==> src/rtl/ddr_port_arbiter.sv <==
// rtl/ddr_port_arbiter.sv - two-client burst scheduler for the DDR3 MCB user port (option: DDR_ARB_FIXED_PRIO_EN)
module ddr_port_arbiter #(
  parameter int DW = 128
) (
  input  logic          clk,
  input  logic          rst_n,
  input  logic          c0_req,
  input  logic          c0_we,
  input  logic [29:0]   c0_addr,
  input  logic [6:0]    c0_len,
  output logic          c0_gnt,
  input  logic [DW-1:0] c0_wdata,
  output logic          c0_wack,
  output logic [DW-1:0] c0_rdata,
  output logic          c0_rvalid,
  output logic          c0_done,
  output logic          c0_err,
  input  logic          c1_req,
  input  logic          c1_we,
  input  logic [29:0]   c1_addr,
  input  logic [6:0]    c1_len,
  output logic          c1_gnt,
  input  logic [DW-1:0] c1_wdata,
  output logic          c1_wack,
  output logic [DW-1:0] c1_rdata,
  output logic          c1_rvalid,
  output logic          c1_done,
  output logic          c1_err,
  output logic [6:0]    u_wr_len,
  output logic [6:0]    u_rd_len,
  output logic [29:0]   u_wr_addr,
  output logic [29:0]   u_rd_addr,
  output logic [DW-1:0] u_wr_data,
  output logic          u_wr_en,
  output logic          u_rd_en,
  output logic          u_wr_cmd_en,
  output logic          u_rd_cmd_en,
  input  logic [DW-1:0] u_rd_data,
  input  logic          u_wr_rdy,
  input  logic          u_rd_rdy,
  input  logic          u_wr_cmd_done,
  input  logic          u_rd_cmd_done
);

  // Byte address is aligned down to one DW-bit word.
  localparam logic [29:0] ADDR_MASK = ~(30'(DW / 8) - 30'd1);

  typedef enum logic [2:0] {
    IDLE, WR_DATA, WR_CMD, WR_WAIT, RD_CMD, RD_DATA, DONE
  } state_t;

  state_t      state;
  logic        idx;      // granted client
  logic        reject;   // current request had an illegal length
  logic [29:0] addr_q;
  logic [6:0]  len_q;
  logic [6:0]  beat;
  logic [6:0]  beat_nxt;
  logic        win;
  logic        sel_we;
  logic [29:0] sel_addr;
  logic [6:0]  sel_len;
  logic        sel_bad;
  logic        unused_rd_cmd_done;

`ifdef DDR_ARB_FIXED_PRIO_EN
  assign win = ~c0_req;
`else
  logic last;
  assign win = (c0_req & c1_req) ? ~last : ~c0_req;
`endif

  assign sel_we   = win ? c1_we   : c0_we;
  assign sel_addr = win ? c1_addr : c0_addr;
  assign sel_len  = win ? c1_len  : c0_len;
  assign sel_bad  = (sel_len == 7'd0) || (sel_len > 7'd64);
  assign beat_nxt = beat + 7'd1;

  // Read completion is tracked by counting drained beats, not by the wrapper's done.
  assign unused_rd_cmd_done = u_rd_cmd_done;

  // Transaction sequencer: arbitration, request latch and beat counting.
  always_ff @(posedge clk) begin
    if (!rst_n) begin
      state  <= IDLE;
      idx    <= 1'b0;
      reject <= 1'b0;
      addr_q <= '0;
      len_q  <= '0;
      beat   <= '0;
`ifndef DDR_ARB_FIXED_PRIO_EN
      last   <= 1'b1;
`endif
    end else begin
      case (state)
        IDLE: begin
          if (c0_req | c1_req) begin
            idx    <= win;
`ifndef DDR_ARB_FIXED_PRIO_EN
            last   <= win;
`endif
            addr_q <= sel_addr & ADDR_MASK;
            len_q  <= sel_len;
            beat   <= '0;
            reject <= sel_bad;
            if (sel_bad)     state <= DONE;
            else if (sel_we) state <= WR_DATA;
            else             state <= RD_CMD;
          end
        end
        WR_DATA: begin
          if (u_wr_rdy) begin
            beat <= beat_nxt;
            if (beat_nxt == len_q) state <= WR_CMD;
          end
        end
        WR_CMD:  state <= WR_WAIT;
        WR_WAIT: if (u_wr_cmd_done) state <= DONE;
        RD_CMD:  state <= RD_DATA;
        RD_DATA: begin
          if (u_rd_rdy) begin
            beat <= beat_nxt;
            if (beat_nxt == len_q) state <= DONE;
          end
        end
        DONE: begin
          reject <= 1'b0;
          state  <= IDLE;
        end
        default: state <= IDLE;
      endcase
    end
  end

  assign c0_gnt    = (state != IDLE) && !idx;
  assign c1_gnt    = (state != IDLE) &&  idx;
  assign c0_wack   = (state == WR_DATA) && u_wr_rdy && !idx;
  assign c1_wack   = (state == WR_DATA) && u_wr_rdy &&  idx;
  assign c0_rvalid = (state == RD_DATA) && u_rd_rdy && !idx;
  assign c1_rvalid = (state == RD_DATA) && u_rd_rdy &&  idx;
  assign c0_done   = (state == DONE) && !idx;
  assign c1_done   = (state == DONE) &&  idx;
  assign c0_err    = c0_done && reject;
  assign c1_err    = c1_done && reject;
  assign c0_rdata  = u_rd_data;
  assign c1_rdata  = u_rd_data;

  assign u_wr_data   = idx ? c1_wdata : c0_wdata;
  assign u_wr_addr   = addr_q;
  assign u_rd_addr   = addr_q;
  assign u_wr_len    = len_q;
  assign u_rd_len    = len_q;
  assign u_wr_en     = (state == WR_DATA);
  assign u_rd_en     = (state == RD_DATA);
  assign u_wr_cmd_en = (state == WR_CMD);
  assign u_rd_cmd_en = (state == RD_CMD);

endmodule

==> config.mk <==
export PLATFORM = asap7
export DESIGN_NAME = ddr_port_arbiter
export DESIGN_NICKNAME = d
export VERILOG_FILES = /design/src/rtl/ddr_port_arbiter.sv
export SDC_FILE = /design/constraint.sdc
export NUM_CORES = 1
export LEC_CHECK = 0
export BUFFER_PORTS_ARGS = -buffer_cell BUFx2_ASAP7_75t_R
export CAP_MARGIN = 20
export CORE_AREA = 2.5 2.5 29.8 30
export CORNER = BC
export DETAILED_ROUTE_END_ITERATION = 12
export DIE_AREA = 0 0 32.3 32.5
export SLEW_MARGIN = 10
export SYNTH_ARGS = -nofsm -noshare
export SYNTH_HDL_FRONTEND = slang
export SYNTH_SLANG_ARGS = --single-unit
==> constraint.sdc <==
# times in ps, capacitances in fF
create_clock -name clk -period 210 [get_ports clk]
set_input_delay 0 -clock clk [delete_from_list [all_inputs] [get_ports clk]]
set_output_delay 0 -clock clk [all_outputs]
set_load 1 [all_outputs]
==> results.toml <==
[outcome]
status = "complete, no violations"

[clocking]
cts_made_buffers = 5
clk_latency_ps = 39
clockRootBuffer = "BUFx8"
htreeDepth = 2
clock_tree.buffer_depth = 2
cts_tree = "built"
clock-sinks = 46
cts.clk_slew.worst_paths_ps = 14

[placement]
dp.cells = 1428
dp_hpwl_mm = 5.22
place_congestion = 0.595
port-buffer-count = 538
preCtsSetupSlack_ps = 4.70

[sta]
slew_violations = 0
min_period_over_period_pct = 98.7
worst_slack_ps = 2.76
rsz0062_at_grt = "yes"
finalSetupTns_ps = 0
finalCriticalPeriod_ps = 207
fmax_mhz = 4830
skew_ps = 2.67
tightest_slew_ps = 71.6
final-setup-viol-count = 0
hold_viol_final = 0
slew_headroom_pct = 77.6

[die]
num_io_pins = 940
die-area_um2 = 1050
core_um2 = 742
rows = 101
start_util_pct = 11.9
fp.dieW_um = 32.3
die_h_um = 32.5

[global_routing]
grt_max_degree = 63
use_m4_pct = 6.06
grt_pass1_wl_mm = 7.32
m3_usage_pct = 8.88
top_usage_layer = "M2"
m2_usage_pct = 9.75
grt_pass1_vias = 8657
overflow = 0
grt_usage_pct = 6.14

[final_layout]
nNetsFinal = 1694
fin_cells = 1480
diodes = 0
syn_to_final_growth_pct = 33.8
drive_gt1_share_pct = 67.7

[routing]
drtAntennaViolNets = 0
first_iter_violations = 157
via_count = 9358
vias_per_cell = 6.32
route.detailed.drc = 0
totalWireLength_mm = 5.89
wl_per_cell_um = 3.98
firstDrtPassIters = 4

[critical_path]
crit_arrival_ps = 207
critPathLaunchType = "flip-flop"
path_max_fanout = 24
reg2reg_depth = 6
worstSetupPathType = "flip-flop to primary output"
r2r_setup_slack_ps = 7
worstReg2RegStart = "beat[2]$_SDFFE_PN0P_"
crit_required_ps = 210
r2r-end = "state[2]$_SDFFE_PN0P_"
end_kind = "primary output"

[min_path]
min_from = "u_rd_data[86]"
hp-class = "input pin to primary output"
min_to = "c1_rdata[86]"
whs_path_depth = 0

[yosys]
synth-main-ff-cell = "DFFHQNx1"
synth_warnings = 1
yosys-top-cells-area = "BUFx2, AO21x1, DFFHQNx1"
yosysUniqueCellTypes = 31
synth_commonest_cells = "BUFx2, AO21x1, AND2x2"
synth.largest_area_cell = "BUFx2"
async_reset_ff_share_pct = 0
postSynthAreaPerCell_um2 = 0.0930
yosysMostFrequentCell = "BUFx2"
syn-cell-area_um2 = 88.7
synthCells = 954
ys_seq_area_share_pct = 15.1
netlist.area_leader.share_pct = 28.9
synth_seq_cells = 46

[run]
cap_violations = 0

[pwr]
ir_worst_vdd_mv = 7.68
finalPower_mw = 3.90
p_leak_nw = 77.6
power_density_nw_per_um2 = 32900
==> per-layer routing <==
layer  up-vias  wire length [um]
M7           -                 1
M6          18               124
M5         222               979
M4         535              1160
M3         850              1960
M2        4388              1670
M1        3345                 -
==> worst max path at each step <==
stage	start	endpoint	slack [ps]
global placement	beat[2]$_SDFFE_PN0P_	state[2]$_SDFFE_PN0P_	5
floorplan	beat[2]$_SDFFE_PN0P_	state[2]$_SDFFE_PN0P_	0.2
global route	idx$_SDFFE_PN0P_	u_wr_data[105]	-9
finish	idx$_SDFFE_PN0P_	u_wr_data[105]	3
detailed placement	beat[2]$_SDFFE_PN0P_	state[2]$_SDFFE_PN0P_	5
CTS	state[0]$_SDFFE_PN0P_	c0_err	2
==> logic make-up (layout without fill, tap and decap cells) <==
kind of cell,Yosys count,in the layout,share of synthesized area (%)
XOR/XNOR,10,10,1.82
buffers and inverters,405,671,32.1
other,1,8,0.0493
AND/OR/NAND/NOR,258,258,25.7
AO/OA/AOI/OAI,234,234,25.2
flip-flops,46,46,15.1
==> area by class of cell <==
class | instances | area [um2]
clock buffers | 6 | 1.31
clock inverters | 2 | 0.219
fillers | 3154 | 623
inverters | 48 | 2.16
multi-input cells | 502 | 47.1
flip-flops and latches | 46 | 13.4
well taps | 253 | 7.38
tie cells | 8 | 0.350
repair buffers | 615 | 46.7
==> sequential cells by signal, indices dropped and copies added, names as in the netlist <==
register	cells
idx	1
u_rd_addr	26
last	1
beat	7
state	3
u_rd_len	7
reject	1
==> cells in the final DEF, fill, tap and decap left out, drive strengths merged, types with 3 or more instances in the layout <==
master and n:
AOI21 7, TIELO 8, AO21 167, INV 50
NOR2 7, XNOR2 5, OR4 5, XOR2 5
BUF 621, OAI21 6, AND2 142, DFFHQN 46
OR3 7, NAND2 44, OR5 3, OA21 13
AND3 48, OA211 36
==> critical path, stage by stage, from the launching register on <==
cell and delay (ps):
DFFHQNx2 55, INVx4 23, BUFx6f 29, AO21x1 24
BUFx2 16
==> repair_timing <==
item | in CTS | in global routing
endpoints found under the setup margin | 0 | 98
setup buffers | 0 | 6
hold buffers | 34 | 1
endpoints found under the hold margin | 34 | 1
resized for setup | 0 | 17
==> through the flow <==
step	utilization, %	hold slack (ps)	instance area, um2
floorplan	-	9.94	89.0
global placement	15.2	0.0300	113
detailed placement	15.2	0.0300	113
CTS	15.7	0.0300	117
global route	16.0	0.0137	119
finish	16.0	0.0251	119
==> report_power, final <==
part           internal [mW]  total, mW  switching (mW)
Sequential             0.554      0.670           0.116
Combinational           1.55       2.92            1.37
Clock                  0.180      0.316           0.136
No activity file was read; power rests on OpenSTA's default activity.
